This design was run with a modified .lib file in place of the original IHP SG13G2 PDK's. Gate delays, capacitances and power were changed (see the excerpt below), so these are not the results of the original IHP SG13G2. The PDK's .lef, .gds and wire RC files are unchanged.

### src/rtl/hssi_rst_seq.sv
// hssi_rst_seq: round-robin serialiser of per-channel reset/ack handshakes.
// One channel at a time: assert, wait ack, hold, release, wait ack low.
module hssi_rst_seq #(
   parameter int NUM_CH   = 4,
   parameter int MIN_HOLD = 16,
   parameter int TIMEOUT  = 4096
) (
   input  logic              i_clk,
   input  logic              i_rst,
   input  logic [NUM_CH-1:0] i_req,
   input  logic [NUM_CH-1:0] i_ack,
   output logic [NUM_CH-1:0] o_rst,
   output logic [NUM_CH-1:0] o_done,
   output logic [NUM_CH-1:0] o_timeout,
   output logic              o_busy
);
   localparam int PW = NUM_CH > 1 ? $clog2(NUM_CH) : 1;
   localparam int CW = $clog2(TIMEOUT + 1);
   localparam logic [CW-1:0] TMO_LAST  = CW'(TIMEOUT - 1);
   localparam logic [CW-1:0] HOLD_LAST = CW'(MIN_HOLD > 0 ? MIN_HOLD - 1 : 0);
   typedef enum logic [2:0] {IDLE, ASSERT, HOLD, RELEASE, ABORT} state_t;
   state_t            state_q, state_d;
   logic [PW-1:0]     ptr_q, ptr_d, gnt_q, gnt_d, sel;
   logic [CW-1:0]     cnt_q, cnt_d;
   logic [NUM_CH-1:0] pend_q, pend_d, rst_q, rst_d, done_q, done_d, tmo_q, tmo_d;
   logic              ack;
   // first pending channel at or after the pointer, wrapping
   function automatic logic [PW-1:0] pick(input logic [NUM_CH-1:0] p, input logic [PW-1:0] s);
      logic [PW-1:0] j;
      pick = s;
      for (int k = NUM_CH - 1; k >= 0; k--) begin
         j = PW'((int'(s) + k) % NUM_CH);
         if (p[j]) pick = j;
      end
   endfunction
   assign sel = pick(pend_q, ptr_q);
   assign ack = i_ack[gnt_q];
   always_comb begin
      state_d = state_q;
      ptr_d   = ptr_q;
      gnt_d   = gnt_q;
      rst_d   = rst_q;
      done_d  = '0;
      pend_d  = pend_q | i_req;
      tmo_d   = tmo_q & ~i_req;
      unique case (state_q)
         IDLE: if (|pend_q) begin
            state_d = ASSERT;
            gnt_d   = sel;
            ptr_d   = sel == PW'(NUM_CH - 1) ? '0 : sel + 1'b1;
            rst_d   = NUM_CH'(1) << sel;
            pend_d  = (pend_q & ~(NUM_CH'(1) << sel)) | i_req;
         end
         ASSERT: if (ack) begin
            state_d = MIN_HOLD == 0 ? RELEASE : HOLD;
            rst_d   = MIN_HOLD == 0 ? '0 : rst_q;
         end else if (cnt_q == TMO_LAST) begin
            state_d = ABORT;
            rst_d   = '0;
         end
         HOLD: if (cnt_q == HOLD_LAST) begin
            state_d = RELEASE;
            rst_d   = '0;
         end
         RELEASE: if (!ack) begin
            state_d = IDLE;
            done_d  = NUM_CH'(1) << gnt_q;
         end else if (cnt_q == TMO_LAST) begin
            state_d = ABORT;
         end
         ABORT: begin
            state_d = IDLE;
            rst_d   = '0;
            tmo_d   = (tmo_q | (NUM_CH'(1) << gnt_q)) & ~i_req;
         end
         default: state_d = IDLE;
      endcase
      cnt_d = state_d != state_q ? '0 : (&cnt_q ? cnt_q : cnt_q + 1'b1);
   end
   always_ff @(posedge i_clk) begin
      if (i_rst) begin
         state_q <= IDLE;
         ptr_q   <= '0;
         gnt_q   <= '0;
         cnt_q   <= '0;
         pend_q  <= '1;
         rst_q   <= '0;
         done_q  <= '0;
         tmo_q   <= '0;
      end else begin
         state_q <= state_d;
         ptr_q   <= ptr_d;
         gnt_q   <= gnt_d;
         cnt_q   <= cnt_d;
         pend_q  <= pend_d;
         rst_q   <= rst_d;
         done_q  <= done_d;
         tmo_q   <= tmo_d;
      end
   end
   assign o_rst     = rst_q;
   assign o_done    = done_q;
   assign o_timeout = tmo_q;
   assign o_busy    = state_q != IDLE;
endmodule

### config.mk
export PLATFORM = ihp-sg13g2
export DESIGN_NAME = hssi_rst_seq
export DESIGN_NICKNAME = d
export VERILOG_FILES = /design/src/rtl/hssi_rst_seq.sv
export SDC_FILE = /design/constraint.sdc
export NUM_CORES = 1
export LEC_CHECK = 0
export BUFFER_PORTS_ARGS = -buffer_cell sg13g2_buf_1
export CAP_MARGIN = 20
export CELL_PAD_IN_SITES_DETAIL_PLACEMENT = 1
export CELL_PAD_IN_SITES_GLOBAL_PLACEMENT = 1
export CORE_UTILIZATION = 50
export CTS_CLUSTER_DIAMETER = 120
export DETAILED_ROUTE_END_ITERATION = 8
export LIB_FILES = /design/modified/sg13g2_stdcell_typ_1p20V_25C.lib
export PLACE_DENSITY = 0.84
export SLEW_MARGIN = 10
export SYNTH_ARGS = -nofsm -noshare
export SYNTH_HDL_FRONTEND = slang
export SYNTH_SLANG_ARGS = --single-unit
### constraint.sdc
create_clock -name i_clk -period 3.68 [get_ports i_clk]
set_clock_uncertainty 0.1 [all_clocks]
set_input_delay 1.104 -clock i_clk [delete_from_list [all_inputs] [get_ports i_clk]]
set_output_delay 1.104 -clock i_clk [all_outputs]
set_load 0.05 [all_outputs]
### ihp-sg13g2_excerpts/config.mk
# Excerpt of ihp-sg13g2/config.mk
# The design's config.mk overrides what is set with ?=.
export DONT_USE_CELLS += \
sg13g2_lgcp_1 \
sg13g2_sighold \
sg13g2_slgcp_1 \
sg13g2_dfrbp_2
export IO_PLACER_V ?= Metal2
export IO_PLACER_H ?= Metal3
export MIN_ROUTING_LAYER    ?= Metal2
export MAX_ROUTING_LAYER    ?= Metal5
### ihp-sg13g2_excerpts/tech.lef
# Excerpt of ihp-sg13g2/lef/sg13g2_tech.lef
LAYER Metal2
  TYPE ROUTING ;
  DIRECTION VERTICAL ;
  PITCH 0.48 ;
  WIDTH 0.20 ;
END Metal2
LAYER Metal3
  TYPE ROUTING ;
  DIRECTION HORIZONTAL ;
  PITCH 0.42 ;
  WIDTH 0.20 ;
END Metal3
LAYER Metal4
  TYPE ROUTING ;
  DIRECTION VERTICAL ;
  PITCH 0.48 ;
  WIDTH 0.20 ;
END Metal4
LAYER Metal5
  TYPE ROUTING ;
  DIRECTION HORIZONTAL ;
  PITCH 0.42 ;
  WIDTH 0.20 ;
END Metal5
# Excerpt of ihp-sg13g2/lef/sg13g2_stdcell.lef
SITE CoreSite
  CLASS CORE ;
  SIZE 0.48 BY 3.78 ;
END CoreSite
### ihp-sg13g2_excerpts/setRC.tcl
# Excerpt of ihp-sg13g2/setRC.tcl
# kohm/um and pF/um, for estimates until the routed wires are extracted.
set_layer_rc -layer Metal2 -resistance 2.53519E-03 -capacitance 1.69121E-04
set_layer_rc -layer Metal3 -resistance 1.54329E-03 -capacitance 1.82832E-04
set_layer_rc -layer Metal4 -resistance 6.31424E-04 -capacitance 1.66454E-04
set_layer_rc -layer Metal5 -resistance 6.84051E-04 -capacitance 8.57431E-05
set_wire_rc -signal -resistance 2.07259E-03 -capacitance 1.73072E-04
set_wire_rc -clock -resistance 2.48603E-03 -capacitance 1.44812E-04
### ihp-sg13g2_excerpts/modified/cells.lib
/* Modified .lib (not the original IHP SG13G2 values) */
/* Excerpt of the modified library that the flow read. Cells: for some kinds of gate, the type with
   the most instances after synthesis of the first run. Some cells of the worst setup path after
   synthesis of the first run are included. Some of that path's arcs have their delay table, with
   only the index points near the path's slews and loads. Of an arc's conditions, only those that
   set its delay on the path are kept. The other tables are samples, cut to their first index
   points. Everything else is left out. */
/* /design/modified/sg13g2_stdcell_typ_1p20V_25C.lib (modified) */
library (sg13g2_stdcell_typ_1p20V_25C) {
  delay_model : table_lookup;
  capacitive_load_unit (1,pf);
  leakage_power_unit : "1pW";
  time_unit : "1ns";
  voltage_unit : "1V";
  nom_voltage : 1.2;
  power_lut_template (POWER_7x7ds1) {
    variable_1 : input_transition_time;
    variable_2 : total_output_net_capacitance;
  }
  lu_table_template (TIMING_DELAY_7x7ds1) {
    variable_1 : input_net_transition;
    variable_2 : total_output_net_capacitance;
  }
  power_lut_template (passive_POWER_7x1ds1) {
    variable_1 : input_transition_time;
  }
  cell (sg13g2_a21o_1) {
    area : 12.7008;
    pin (X) {
      direction : "output";
      function : "((A1*A2)+B1)";
      timing () {
        related_pin : "A2";
        timing_sense : positive_unate;
        timing_type : combinational;
        when : "!B1";
        cell_fall (TIMING_DELAY_7x7ds1) {
          index_1 ("0.0186, 0.0966");
          index_2 ("0.001, 0.0234");
          values ( \
            "0.153846, 0.2525", \
            "0.20166, 0.301321" \
          );
        }
      }
    }
    pin (A1) {
      direction : "input";
      capacitance : 0.00315239;
    }
    pin (A2) {
      direction : "input";
      capacitance : 0.00325651;
    }
    pin (B1) {
      direction : "input";
      capacitance : 0.00305269;
    }
  }
  cell (sg13g2_a21oi_1) {
    area : 9.072;
    cell_leakage_power : 170.571;
    pin (Y) {
      direction : "output";
      function : "!((A1*A2)+B1)";
    }
    pin (A1) {
      direction : "input";
      capacitance : 0.00349615;
    }
    pin (A2) {
      direction : "input";
      capacitance : 0.00353741;
    }
    pin (B1) {
      direction : "input";
      capacitance : 0.00333882;
    }
  }
  cell (sg13g2_and4_1) {
    area : 14.5152;
    cell_leakage_power : 136.718;
    pin (X) {
      direction : "output";
      function : "(A*B*C*D)";
      timing () {
        related_pin : "A";
        timing_sense : positive_unate;
        timing_type : combinational;
        cell_rise (TIMING_DELAY_7x7ds1) {
          index_1 ("0.0186, 0.0966, 0.174");
          index_2 ("0.001, 0.0234");
          values ( \
            "0.129713, 0.224181", \
            "0.164, 0.259251", \
            "0.192004, 0.2883" \
          );
        }
      }
    }
    pin (A) {
      direction : "input";
      capacitance : 0.002038;
    }
    pin (B) {
      direction : "input";
      capacitance : 0.00214638;
    }
    pin (C) {
      direction : "input";
      capacitance : 0.00214242;
    }
    pin (D) {
      direction : "input";
      capacitance : 0.00214927;
    }
  }
  cell (sg13g2_buf_1) {
    area : 7.2576;
    cell_leakage_power : 77.2219;
    pin (X) {
      direction : "output";
      function : "A";
    }
    pin (A) {
      direction : "input";
      capacitance : 0.00237656;
    }
  }
  cell (sg13g2_buf_4) {
    area : 14.5152;
    pin (X) {
      direction : "output";
      function : "A";
      timing () {
        related_pin : "A";
        timing_sense : positive_unate;
        timing_type : combinational;
        cell_fall (TIMING_DELAY_7x7ds1) {
          index_1 ("0.0966, 0.174, 0.3294");
          index_2 ("0.001, 0.0936, 0.156");
          values ( \
            "0.100844, 0.166706, 0.202631", \
            "0.12577, 0.193739, 0.229633", \
            "0.16124, 0.234102, 0.270119" \
          );
        }
      }
    }
    pin (A) {
      direction : "input";
      capacitance : 0.00388726;
    }
  }
  cell (sg13g2_dfrbpq_1) {
    area : 48.9888;
    cell_leakage_power : 372.677;
    pin (Q) {
      direction : "output";
      function : "IQ";
      timing () {
        related_pin : "CLK";
        timing_sense : non_unate;
        timing_type : rising_edge;
        cell_rise (TIMING_DELAY_7x7ds1) {
          index_1 ("0.0186, 0.0966, 0.174");
          index_2 ("0.001, 0.0234");
          values ( \
            "0.232905, 0.330118", \
            "0.288886, 0.386956", \
            "0.327132, 0.425023" \
          );
        }
      }
    }
    pin (CLK) {
      direction : "input";
      capacitance : 0.0026312;
      internal_power () {
        rise_power (passive_POWER_7x1ds1) {
          index_1 ("0.0186, 0.0966");
          values ( \
            "0.00684902, 0.00660951" \
          );
        }
      }
    }
    pin (D) {
      direction : "input";
      capacitance : 0.00134864;
    }
    pin (RESET_B) {
      direction : "input";
      capacitance : 0.00483233;
    }
    ff (IQ,IQN) {
      clear : "RESET_B'";
      clocked_on : "CLK";
      next_state : "D";
    }
  }
  cell (sg13g2_inv_1) {
    area : 5.4432;
    cell_leakage_power : 44.7323;
    pin (Y) {
      direction : "output";
      function : "!(A)";
      timing () {
        related_pin : "A";
        timing_sense : negative_unate;
        timing_type : combinational;
        cell_rise (TIMING_DELAY_7x7ds1) {
          index_1 ("0.0186, 0.0966");
          index_2 ("0.001, 0.0234");
          values ( \
            "0.0236494, 0.0976314", \
            "0.0458084, 0.146486" \
          );
        }
      }
    }
    pin (A) {
      direction : "input";
      capacitance : 0.00237998;
    }
  }
  cell (sg13g2_mux2_1) {
    area : 18.144;
    cell_leakage_power : 339.948;
    pin (X) {
      direction : "output";
      function : "(!S*A0)+(S*A1)";
      internal_power () {
        related_pin : "S";
        rise_power (POWER_7x7ds1) {
          index_1 ("0.0186, 0.0966");
          index_2 ("0.001, 0.0234, 0.039");
          values ( \
            "0.00907677, 0.00945737, 0.00948487", \
            "0.00898543, 0.00934673, 0.00940513" \
          );
        }
      }
    }
    pin (A0) {
      direction : "input";
      capacitance : 0.00308641;
    }
    pin (A1) {
      direction : "input";
      capacitance : 0.00320192;
    }
    pin (S) {
      direction : "input";
      capacitance : 0.00560584;
    }
  }
  cell (sg13g2_mux4_1) {
    area : 38.1024;
    pin (X) {
      direction : "output";
      function : "(A0*(!S0*!S1))+(A1*(S0*!S1))+(A2*(!S0*S1))+(A3*(S0*S1))";
      timing () {
        related_pin : "A3";
        timing_sense : positive_unate;
        timing_type : combinational;
        cell_fall (TIMING_DELAY_7x7ds1) {
          index_1 ("0.0186, 0.0966");
          index_2 ("0.001, 0.0234");
          values ( \
            "0.233439, 0.343524", \
            "0.27503, 0.384924" \
          );
        }
      }
    }
    pin (A0) {
      direction : "input";
      capacitance : 0.00308846;
    }
    pin (A1) {
      direction : "input";
      capacitance : 0.00306331;
    }
    pin (A2) {
      direction : "input";
      capacitance : 0.00308697;
    }
    pin (A3) {
      direction : "input";
      capacitance : 0.00315552;
    }
    pin (S0) {
      direction : "input";
      capacitance : 0.00915615;
    }
    pin (S1) {
      direction : "input";
      capacitance : 0.00557004;
    }
  }
  cell (sg13g2_nand3b_1) {
    area : 12.7008;
    cell_leakage_power : 178.917;
    pin (Y) {
      direction : "output";
      function : "!(!A_N*B*C)";
      timing () {
        related_pin : "A_N";
        timing_sense : positive_unate;
        timing_type : combinational;
        cell_rise (TIMING_DELAY_7x7ds1) {
          index_1 ("0.0186, 0.0966");
          index_2 ("0.001, 0.0234, 0.039");
          values ( \
            "0.048868, 0.106355, 0.14492", \
            "0.0786288, 0.136679, 0.175375" \
          );
        }
      }
    }
    pin (A_N) {
      direction : "input";
      capacitance : 0.0020003;
    }
    pin (B) {
      direction : "input";
      capacitance : 0.00267578;
    }
    pin (C) {
      direction : "input";
      capacitance : 0.00269086;
    }
  }
  cell (sg13g2_nor2_1) {
    area : 7.2576;
    cell_leakage_power : 118.581;
    pin (Y) {
      direction : "output";
      function : "!(A+B)";
      internal_power () {
        related_pin : "B";
        rise_power (POWER_7x7ds1) {
          index_1 ("0.0186, 0.0966, 0.174");
          index_2 ("0.001, 0.0234");
          values ( \
            "0.00124528, 0.00147819", \
            "0.00119877, 0.00133699", \
            "0.00128468, 0.00132466" \
          );
        }
      }
    }
    pin (A) {
      direction : "input";
      capacitance : 0.00349678;
    }
    pin (B) {
      direction : "input";
      capacitance : 0.00335692;
    }
  }
  cell (sg13g2_nor3_2) {
    area : 16.3296;
    pin (Y) {
      direction : "output";
      function : "!(A+B+C)";
      timing () {
        related_pin : "B";
        timing_sense : negative_unate;
        timing_type : combinational;
        cell_rise (TIMING_DELAY_7x7ds1) {
          index_1 ("0.0186, 0.0966, 0.174");
          index_2 ("0.001, 0.0468, 0.078");
          values ( \
            "0.0679324, 0.282865, 0.426977", \
            "0.0937058, 0.313412, 0.458094", \
            "0.108995, 0.340909, 0.485866" \
          );
        }
      }
    }
    pin (A) {
      direction : "input";
      capacitance : 0.00662364;
    }
    pin (B) {
      direction : "input";
      capacitance : 0.00661457;
    }
    pin (C) {
      direction : "input";
      capacitance : 0.00640763;
    }
  }
  cell (sg13g2_o21ai_1) {
    area : 9.072;
    cell_leakage_power : 107.644;
    pin (Y) {
      direction : "output";
      function : "!((A1+A2)*B1)";
      timing () {
        related_pin : "B1";
        timing_sense : negative_unate;
        timing_type : combinational;
        when : "(!A1 * A2)";
        cell_fall (TIMING_DELAY_7x7ds1) {
          index_1 ("0.0186, 0.0966, 0.174, 0.3294");
          index_2 ("0.001, 0.0234");
          values ( \
            "0.0473254, 0.194403", \
            "0.079544, 0.255603", \
            "0.0966526, 0.30792", \
            "0.118542, 0.388594" \
          );
        }
      }
    }
    pin (A1) {
      direction : "input";
      capacitance : 0.00354013;
    }
    pin (A2) {
      direction : "input";
      capacitance : 0.00350763;
    }
    pin (B1) {
      direction : "input";
      capacitance : 0.00337011;
    }
  }
  cell (sg13g2_or2_1) {
    area : 9.072;
    cell_leakage_power : 94.2139;
    pin (X) {
      direction : "output";
      function : "(A+B)";
      timing () {
        related_pin : "A";
        timing_sense : positive_unate;
        timing_type : combinational;
        cell_rise (TIMING_DELAY_7x7ds1) {
          index_1 ("0.0186, 0.0966, 0.174");
          index_2 ("0.001, 0.0234, 0.039");
          values ( \
            "0.05073, 0.110107, 0.149197", \
            "0.0841774, 0.144025, 0.183163", \
            "0.105747, 0.166378, 0.205478" \
          );
        }
      }
    }
    pin (A) {
      direction : "input";
      capacitance : 0.00214781;
    }
    pin (B) {
      direction : "input";
      capacitance : 0.00199849;
    }
  }
  cell (sg13g2_tiehi) {
    area : 7.2576;
    cell_leakage_power : 86.5185;
    pin (L_HI) {
      direction : "output";
      function : "1";
    }
  }
  cell (sg13g2_xnor2_1) {
    area : 14.5152;
    cell_leakage_power : 212.296;
    pin (Y) {
      direction : "output";
      function : "!(A^B)";
      timing () {
        related_pin : "A";
        timing_sense : non_unate;
        timing_type : combinational;
        cell_rise (TIMING_DELAY_7x7ds1) {
          index_1 ("0.0186, 0.0966, 0.174");
          index_2 ("0.001, 0.0234, 0.039");
          values ( \
            "0.0533082, 0.182687, 0.27082", \
            "0.080299, 0.214211, 0.302701", \
            "0.0970663, 0.24144, 0.330694" \
          );
        }
      }
    }
    pin (A) {
      direction : "input";
      capacitance : 0.00528448;
    }
    pin (B) {
      direction : "input";
      capacitance : 0.00478301;
    }
  }
}
Results with the modified .lib:
Yosys cells after proc, flatten, opt, wreduce, memory -nomap -nowiden
Cells that the tools add are included.
{ "word_totals": {"ff_bits": 36, "word_cells": 79} }
{ "op_classes": {"n_addsub": 5, "magnitude_cmp": 5, "eq_ne": 12, "shifts": 2, "muxes": 29, "n_bitwise": 9, "reduce_logical": 9} }
{ "ops": {"columns": ["operator", "count"], "rows": [
  ["4-bit 2-to-1 mux", 7],
  ["4-bit one-hot mux with 4 select lines", 1],
  ["2-bit by 3-bit < comparator with 1-bit output (second input constant)", 5],
  ["3-bit 2-to-1 mux", 5],
  ["13-bit by 1-bit adder with 13-bit output (second input constant)", 1],
  ["13-bit by 12-bit equality test with 1-bit output (second input constant)", 1],
  ["13-bit by 4-bit equality test with 1-bit output (second input constant)", 1],
  ["13-bit AND reduction", 1],
  ["4-bit bitwise AND", 3],
  ["4-bit bitwise OR", 3],
  ["3-bit one-hot mux with 4 select lines", 1],
  ["1-bit binary-select mux with 2-bit select", 5],
  ["2-bit 2-to-1 mux", 5],
  ["2-bit inequality test (second input constant)", 4],
  ["4-bit inverter", 2],
  ["1-bit by 2-bit left shift with 4-bit output (first input constant)", 2],
  ["3-bit by 2-bit equality test with 1-bit output (second input constant)", 2],
  ["1-bit 2-to-1 mux", 5],
  ["5-bit AND reduction", 1],
  ["2-bit by 1-bit adder with 2-bit output (second input constant)", 2],
  ["2-bit adder (second input constant)", 2],
  ["4-bit nonzero test", 1],
  ["4-bit OR reduction", 1],
  ["3-bit by 1-bit equality test with 1-bit output (second input constant)", 1],
  ["other kinds (9)", 9]
]} }

Logic depth before layout (Yosys ltp)
Gate-level depths: netlist of the first run.
{ "logic_depth": {"depth_word": 13, "ltp_mapped": 7, "ltp_nobuf": 5} }

Worst setup path after synthesis of the first run
No wires, ideal clock.
{ "synth_path": {"path_type": "input to register", "startpoint": "input port i_ack[3]", "endpoint": "register cnt_q[11]", "t_arrival_ns": 2.172, "required_time_ns": 3.386, "path_slack_ns": 1.214, "stages": 6, "n_path_buf": 1, "path_cell_list": "mux4_1 a21o_1 a221oi_1 o21ai_1 buf_4 nor3_2"} }
{ "synth_via": {"elab_chain_cells": 6} }
{ "synth_lines": {"columns": ["element", "line", "source"], "rows": [
  ["start: declaration", "11", "input logic [NUM_CH-1:0] i_ack,"],
  ["1-bit binary-select mux with 2-bit select (*)", "37", "assign ack = i_ack[gnt_q];"],
  ["1-bit 2-to-1 mux (implied by the code) (*)", "37", null],
  ["3-bit 2-to-1 mux (on tied branches)", "65, 54", null],
  ["3-bit one-hot mux with 4 select lines (*)", "46", "unique case (state_q)"],
  ["3-bit inequality test (*)", "78", "cnt_d = state_d != state_q ? '0 : (&cnt_q ? cnt_q : cnt_q + 1'b1);"],
  ["2-bit OR reduction (no line) (*)", null, null],
  ["end signal: assignment", "94", "cnt_q <= cnt_d;"],
  ["end: declaration", "24", "logic [CW-1:0] cnt_q, cnt_d;"]
]} }
Mark *: on every way between the ends. The rest lies on a longest branch, timed or not. The select of a mux whose other input is x is not followed.
A chain may end at the register's enable or synchronous reset.

Worst setup path after layout of the first run
{ "layout_path": {"startpoint": "input port i_ack[3]", "endpoint": "register cnt_q[3]"} }
Same word-level chain as after synthesis.

Cells and area after synthesis of the first run, for the excerpt's cell types
{ "synth_cell_usage": {"columns": ["lib_cell", "count", "area_um2"], "rows": [
  ["dfrbpq_1", 36, 1763.6],
  ["nor2_1", 26, 188.7],
  ["a21oi_1", 11, 99.8],
  ["inv_1", 10, 54.4],
  ["o21ai_1", 9, 81.6],
  ["nand3b_1", 8, 101.6],
  ["mux2_1", 7, 127.0],
  ["xnor2_1", 6, 87.1],
  ["or2_1", 6, 54.4],
  ["buf_1", 6, 43.5],
  ["a21o_1", 4, 50.8],
  ["and4_1", 3, 43.5],
  ["nor3_2", 2, 32.7],
  ["mux4_1", 1, 38.1],
  ["buf_4", 1, 14.5],
  ["tiehi", 1, 7.3],
  ["types not in the excerpt (15)", 74, 725.8],
  ["all cells", 211, 3514.5]
]} }

Slew, load and delay along the worst setup path after synthesis of the first run
No wires, ideal clock.
{ "synth_launch": {"path_type": "input to register", "port_arrival_ns": 1.1040} }
{ "synth_arcs": {"columns": ["lib_cell", "pins", "edges", "input_slew_ns", "fanout", "load_pF", "cell_delay_ns"], "rows": [
  ["mux4_1", "A3->X", "fall->fall", 0.0000, 3, 0.0103, 0.2693],
  ["a21o_1", "A2->X", "fall->fall", 0.0846, 1, 0.0032, 0.2042],
  ["a221oi_1", "C1->Y", "fall->rise", 0.0439, 1, 0.0035, 0.1355],
  ["o21ai_1", "B1->Y", "rise->fall", 0.1739, 4, 0.0142, 0.2216],
  ["buf_4", "A->X", "fall->fall", 0.1808, 10, 0.0413, 0.1570],
  ["nor3_2", "B->Y", "fall->rise", 0.0514, 1, 0.0013, 0.0804]
]} }
{ "synth_path_end": {"t_arrival_ns": 2.1719, "required_time_ns": 3.3856, "path_slack_ns": 1.2137} }

Results with the modified .lib:
==> flow_summary.json, run 1 <==
{
  "outcome": "finished clean",
  "die_h_um": 119,
  "fin_tns_setup_ns": 0,
  "start_util_pct": 53.0,
  "hold_buffers": 0,
  "crit_start": "i_ack[3]",
  "hold_path.class": "register to register",
  "worstSetupPathType": "input pin to register",
  "cp_data_arrival_time_ns": 2.67,
  "synth_common_cells": "dfrbpq_1 (36), nor2_1 (26), nor2b_1 (19)",
  "ys_warn_count": 1,
  "synth_top_area_share_pct": 50.2,
  "max_slew_margin_pct": 78.8,
  "worst_slew_pin_slew_ns": 0.533,
  "yosys-top-cells-area": "dfrbpq_1 (50%), nor2_1 (5.4%), nor2b_1 (4.9%)",
  "htreeDepth": 3,
  "drv_slew": 0,
  "netlist_area_um2": 3510,
  "ir_drop_v": 0.00140,
  "dr_total_vias": 1552,
  "antenna_found_initial": 0,
  "vias_per_cell": 5.54,
  "cts_root_buf": "buf_4",
  "synth_most_common_cell": "dfrbpq_1",
  "fillers": 455,
  "min_path_cells": 2,
  "wl_mm": 5.91,
  "core_um2": 6630,
  "hold_ws_ns": 0.337,
  "tritoncts": "built",
  "dr.first_iter.drc_count": 40,
  "total_power_uw": 766,
  "power_density_nw_per_um2": 188,
  "post-route-period-util_pct": 74.3,
  "synthToLayoutAreaGrowth_pct": 16.1,
  "worstReg2RegEnd": "cnt_q[3]$_SDFFE_PP0N_",
  "drv_cap": 0,
  "io_buffers": 22,
  "clock_sinks": 36,
  "yosysSeqAreaShare_pct": 50.2,
  "drc": 0,
  "fmax_ghz": 0.366,
  "die_area_um2": 14100,
  "netlist_instances": 211,
  "gp_congestion": 0.458,
  "netlist.top_cell.by_area": "dfrbpq_1",
  "die_w_um": 119,
  "period_minus_slack_ns": 2.74,
  "synth.avg_cell_area_um2": 16.7,
  "rr_startpoint": "gnt_q[0]$_SDFFE_PP0P_",
  "cts_max_path_buffers": 2,
  "rsz0062_at_grt": "no",
  "worstSetupEndpoint": "cnt_q[3]$_SDFFE_PP0N_",
  "yosys_most_used_dff": "dfrbpq_1",
  "avgRoutedWirePerCell_um": 21.1,
  "nets": 288,
  "cp.required_ns": 3.61,
  "grt_max_degree": 9,
  "drv_fanout": 0,
  "ys_ff_latch": 36,
  "start_kind": "input pin",
  "overflow": 0,
  "crit_fanout": 7,
  "rr_worst_depth": 7,
  "post_cts_resized": 0,
  "r2r_slack_ns": 1.34,
  "hpwl_mm": 4.68,
  "drt_pass1_iterations": 4,
  "ant_nets": 0,
  "tapCellCount": 0,
  "pin_count": 23,
  "finalHoldViolCount": 0,
  "setup-violations-final": 0,
  "clk_pin_slew_ns": 0.04,
  "grt.total_usage_pct": 6.32,
  "synth.distinct_cells": 31,
  "p_leak_uw": 0.193,
  "rows": 21,
  "cts_setup_buffers": 0,
  "grt_pass1_wl_mm": 9.89,
  "clkLatencyLatePin_ns": 0.23,
  "grt_pass1_vias": 1652,
  "drive_gt1_share_pct": 6.07,
  "cts_buffers": 9,
  "cp-end-kind": "register",
  "antenna_cells": 0
}
==> cells by family (layout without fill, tap and decap cells) <==
logic type | after synthesis | count (layout) | synth area share, %
compound gates | 27 | 27 | 7.85
xor+xnor | 8 | 8 | 3.30
simple gates | 113 | 113 | 30.3
buf+inv | 18 | 52 | 3.46
other cells | 1 | 36 | 0.207
flops | 36 | 36 | 50.2
mux | 8 | 8 | 4.70
==> how the worst min path moves through the flow <==
stage | startpoint | to | slack (ns)
after floorplan | cnt_q[3]$_SDFFE_PP0N_ | cnt_q[3]$_SDFFE_PP0N_ | 0.30
after global placement | o_timeout[2]$_SDFF_PP0_ | o_timeout[2]$_SDFF_PP0_ | 0.32
after detailed placement | cnt_q[3]$_SDFFE_PP0N_ | cnt_q[3]$_SDFFE_PP0N_ | 0.33
after CTS | cnt_q[3]$_SDFFE_PP0N_ | cnt_q[3]$_SDFFE_PP0N_ | 0.34
after global routing | cnt_q[3]$_SDFFE_PP0N_ | cnt_q[3]$_SDFFE_PP0N_ | 0.37
final | o_timeout[0]$_SDFF_PP0_ | o_timeout[0]$_SDFF_PP0_ | 0.34
==> sequential cells by signal, summed over array words and instances (netlist names) <==
register,flops
o_timeout,4
o_rst,4
pend_q,4
cnt_q,13
state_q,3
gnt_q,2
ptr_q,2
o_done,4
==> layer usage <==
layer	track usage [%]	up-vias	routed length (µm)	part of all wire [%]
Metal3	10.5	10	2770	47
Metal1	-	857	-	-
Metal4	0	0	44	0.75
Metal5	0	-	0	0
Metal2	15.3	685	3100	52
==> through the flow <==
step / util [%] / setup WS (ns) / area, µm² / cells
2_1_floorplan: - / 1.21 / 3770 / 246
3_3_place_gp: 59.0 / 0.800 / 3910 / 267
3_5_place_dp: 59.0 / 0.713 / 3910 / 267
4_1_cts: 61.5 / 0.948 / 4080 / 280
5_1_grt: 61.5 / 0.804 / 4080 / 280
6_report: 61.5 / 0.945 / 4080 / 280
==> layout by cell type (no fill, tap or decap), drive strengths merged, types with 4 or more instances in the layout <==
cell type  netlist  layout
nor2            26      26
a21oi           11      11
nand2b           7       7
o21ai            9       9
a21o             4       4
nor2b           19      19
xnor2            6       6
nor3            18      18
nand2            7       7
dfrbpq          36      36
or2              6       6
tiehi            1      36
inv             10      10
nand3            5       5
buf              8      42
nand4            4       4
nand3b           8       8
mux2             7       7
and4             4       4
nor4             4       4
==> area by class of cell <==
class	instances	area (µm²)	share of cell area (%)
sequential	36	1760	43.2
multi-input combinational	156	1620	39.8
tie	36	261	6.41
timing repair buffer	29	210	5.16
clock buffer	13	167	4.09
inverter	10	54.4	1.33
==> power by group <==
group,switching (µW),internal [µW]
clock network,90.5,86.9
logic,132,76.2
registers,25.1,355
==> critical path, cell delays in order <==
cell,delay [ns]
buf_1,0.05
mux4_1,0.30
a21o_1,0.23
a221oi_1,0.18
o21ai_1,0.36
buf_1,0.21
buf_1,0.14
nor3_1,0.11
Note: power is estimated with default switching activity, not from simulation.
==> inputs of run 2 (changes only) <==
--- a/config.mk
+++ b/config.mk
@@ -9,11 +9,11 @@
 export CAP_MARGIN = 20
 export CELL_PAD_IN_SITES_DETAIL_PLACEMENT = 1
 export CELL_PAD_IN_SITES_GLOBAL_PLACEMENT = 1
-export CORE_UTILIZATION = 50
+export CORE_UTILIZATION = 47
 export CTS_CLUSTER_DIAMETER = 120
 export DETAILED_ROUTE_END_ITERATION = 8
 export LIB_FILES = /design/modified/sg13g2_stdcell_typ_1p20V_25C.lib
-export PLACE_DENSITY = 0.84
+export PLACE_DENSITY = 0.79
 export SLEW_MARGIN = 10
 export SYNTH_ARGS = -nofsm -noshare
 export SYNTH_HDL_FRONTEND = slang
==> constraint.sdc (replaced) <==
create_clock -name i_clk -period 2.85 [get_ports i_clk]
set_clock_uncertainty 0.1 [all_clocks]
set_input_delay 0.855 -clock i_clk [delete_from_list [all_inputs] [get_ports i_clk]]
set_output_delay 0.855 -clock i_clk [all_outputs]
set_load 0.05 [all_outputs]
Results with the modified .lib:
==> run 2 against run 1 <==
Net effect:
- highest routed layer unchanged
- global-route usage shrank 0.20 points
- setup slack lost 0.42 ns
- cell count grew 0.36%
- first-iteration DRC count grew 73%
- utilization shrank 4.3 points
- clock power grew 29%
- wire length grew 4.2%
- non-clock buffer count grew 1
- die area grew 4.5%
- sequential share of layout area shrank 0.096 points
- total power grew 30%
==> flow_summary.json, run 2 (same netlist as run 1, synthesis figures left out) <==
{
  "outcome": "finished clean",
  "fmax_ghz": 0.431,
  "largest_reg_flops": 13,
  "r2r_slack_ns": 0.68,
  "rows": 22,
  "period_minus_slack_ns": 2.32,
  "die_h_um": 121,
  "fin_tns_setup_ns": 0,
  "antenna_cells": 0,
  "grt_pass1_vias": 1693,
  "worst_slew_pin_slew_ns": 0.785,
  "clk_pin_slew_ns": 0.04,
  "cp.required_ns": 2.77,
  "drv_fanout": 0,
  "hold_buffers": 0,
  "core_um2": 7150,
  "drv_cap": 0,
  "nets": 289,
  "rr_startpoint": "pend_q[3]$_SDFF_PP1_",
  "clock_sinks": 36,
  "worstSetupPathType": "input pin to register",
  "setup-violations-final": 0,
  "p_leak_uw": 0.244,
  "cts_max_path_buffers": 2,
  "fillers": 492,
  "worstSetupEndpoint": "cnt_q[5]$_SDFFE_PP0N_",
  "post_cts_resized": 0,
  "drive_gt1_share_pct": 6.41,
  "regMostFlops": "cnt_q",
  "io_buffers": 22,
  "cp-end-kind": "register",
  "min_from": "o_timeout[0]$_SDFF_PP0_",
  "crit_fanout": 7,
  "rr_worst_depth": 7,
  "overflow": 0,
  "cp_data_arrival_time_ns": 2.24,
  "drv_slew": 0,
  "cts_root_buf": "buf_4",
  "avgRoutedWirePerCell_um": 21.9,
  "cts_buffers": 9,
  "ant_nets": 0,
  "hold_path.class": "register to register",
  "post-route-period-util_pct": 81.4,
  "clkLatencyLatePin_ns": 0.23,
  "dr_total_vias": 1559,
  "ir_drop_v": 0.00218,
  "drc": 0,
  "max_slew_margin_pct": 68.7,
  "synthToLayoutAreaGrowth_pct": 16.3,
  "grt_pass1_wl_mm": 9.78,
  "die_w_um": 121,
  "worstReg2RegEnd": "cnt_q[5]$_SDFFE_PP0N_",
  "pin_count": 23,
  "die_area_um2": 14800,
  "vias_per_cell": 5.55,
  "gp_congestion": 0.457,
  "wl_mm": 6.15,
  "final_cell_mix": "dfrbpq_1 (36), tiehi (36), buf_1 (29)",
  "htreeDepth": 3,
  "antenna_found_initial": 0,
  "drt_pass1_iterations": 4,
  "dr.first_iter.drc_count": 69,
  "grt.total_usage_pct": 6.11,
  "tapCellCount": 0,
  "finalHoldViolCount": 0,
  "cts_setup_buffers": 0,
  "rsz0062_at_grt": "no",
  "start_kind": "input pin",
  "grt_max_degree": 9,
  "power_density_nw_per_um2": 243,
  "fin_ws_ns": 0.529,
  "start_util_pct": 49.2,
  "place_ws_ns": 0.296,
  "crit_start": "i_ack[3]",
  "tritoncts": "built",
  "hpwl_mm": 4.70
}
-- run 2: final cells by class --
type	instances	area, µm²	share of cell area (%)
flip-flops and latches	36	1760	43.1
clock buffers	13	167	4.08
multi-input cells	156	1620	39.7
repair buffers	30	220	5.37
tie cells	36	261	6.39
inverters	10	54.4	1.33
-- run 2: power breakdown --
part	switching [µW]	internal (µW)	total, µW
combinational	173	101	274
sequential	32.5	458	491
clock	117	112	230
total	323	671	995
-- run 2: worst max-delay path, cell delays in order --
cell,delay (ns)
buf_1,0.05
mux4_1,0.30
a21o_1,0.22
a221oi_1,0.18
o21ai_1,0.16
buf_2,0.16
buf_1,0.17
nor3_1,0.14
-- run 2: how the worst min path moves through the flow --
stage | to | cells after the start | slack [ns]
2_1_floorplan | cnt_q[3]$_SDFFE_PP0N_ | 2 | 0.30
5_1_grt | cnt_q[3]$_SDFFE_PP0N_ | 2 | 0.37
6_report | o_timeout[0]$_SDFF_PP0_ | 2 | 0.34
3_5_place_dp | cnt_q[3]$_SDFFE_PP0N_ | 2 | 0.33
4_1_cts | cnt_q[3]$_SDFFE_PP0N_ | 2 | 0.35
3_3_place_gp | cnt_q[3]$_SDFFE_PP0N_ | 2 | 0.32
-- run 2: metrics by stage --
stage          hold WS (ns)  util (%)  std cells  total power, µW  area, µm²
2_1_floorplan         0.299         -        246              700       3770
3_3_place_gp          0.321      54.9        268              758       3920
3_5_place_dp          0.330      54.9        268              764       3920
4_1_cts               0.349      57.2        281             1000       4090
5_1_grt               0.367      57.2        281             1060       4090
6_report              0.343      57.2        281              995       4090
-- run 2: routing by layer --
metal,wire length [µm],vias up,GRT usage [%]
Metal2,3340,694,15.2
Metal4,72,0,0
Metal3,2750,12,9.90
Metal1,-,853,-
Metal5,0,-,0
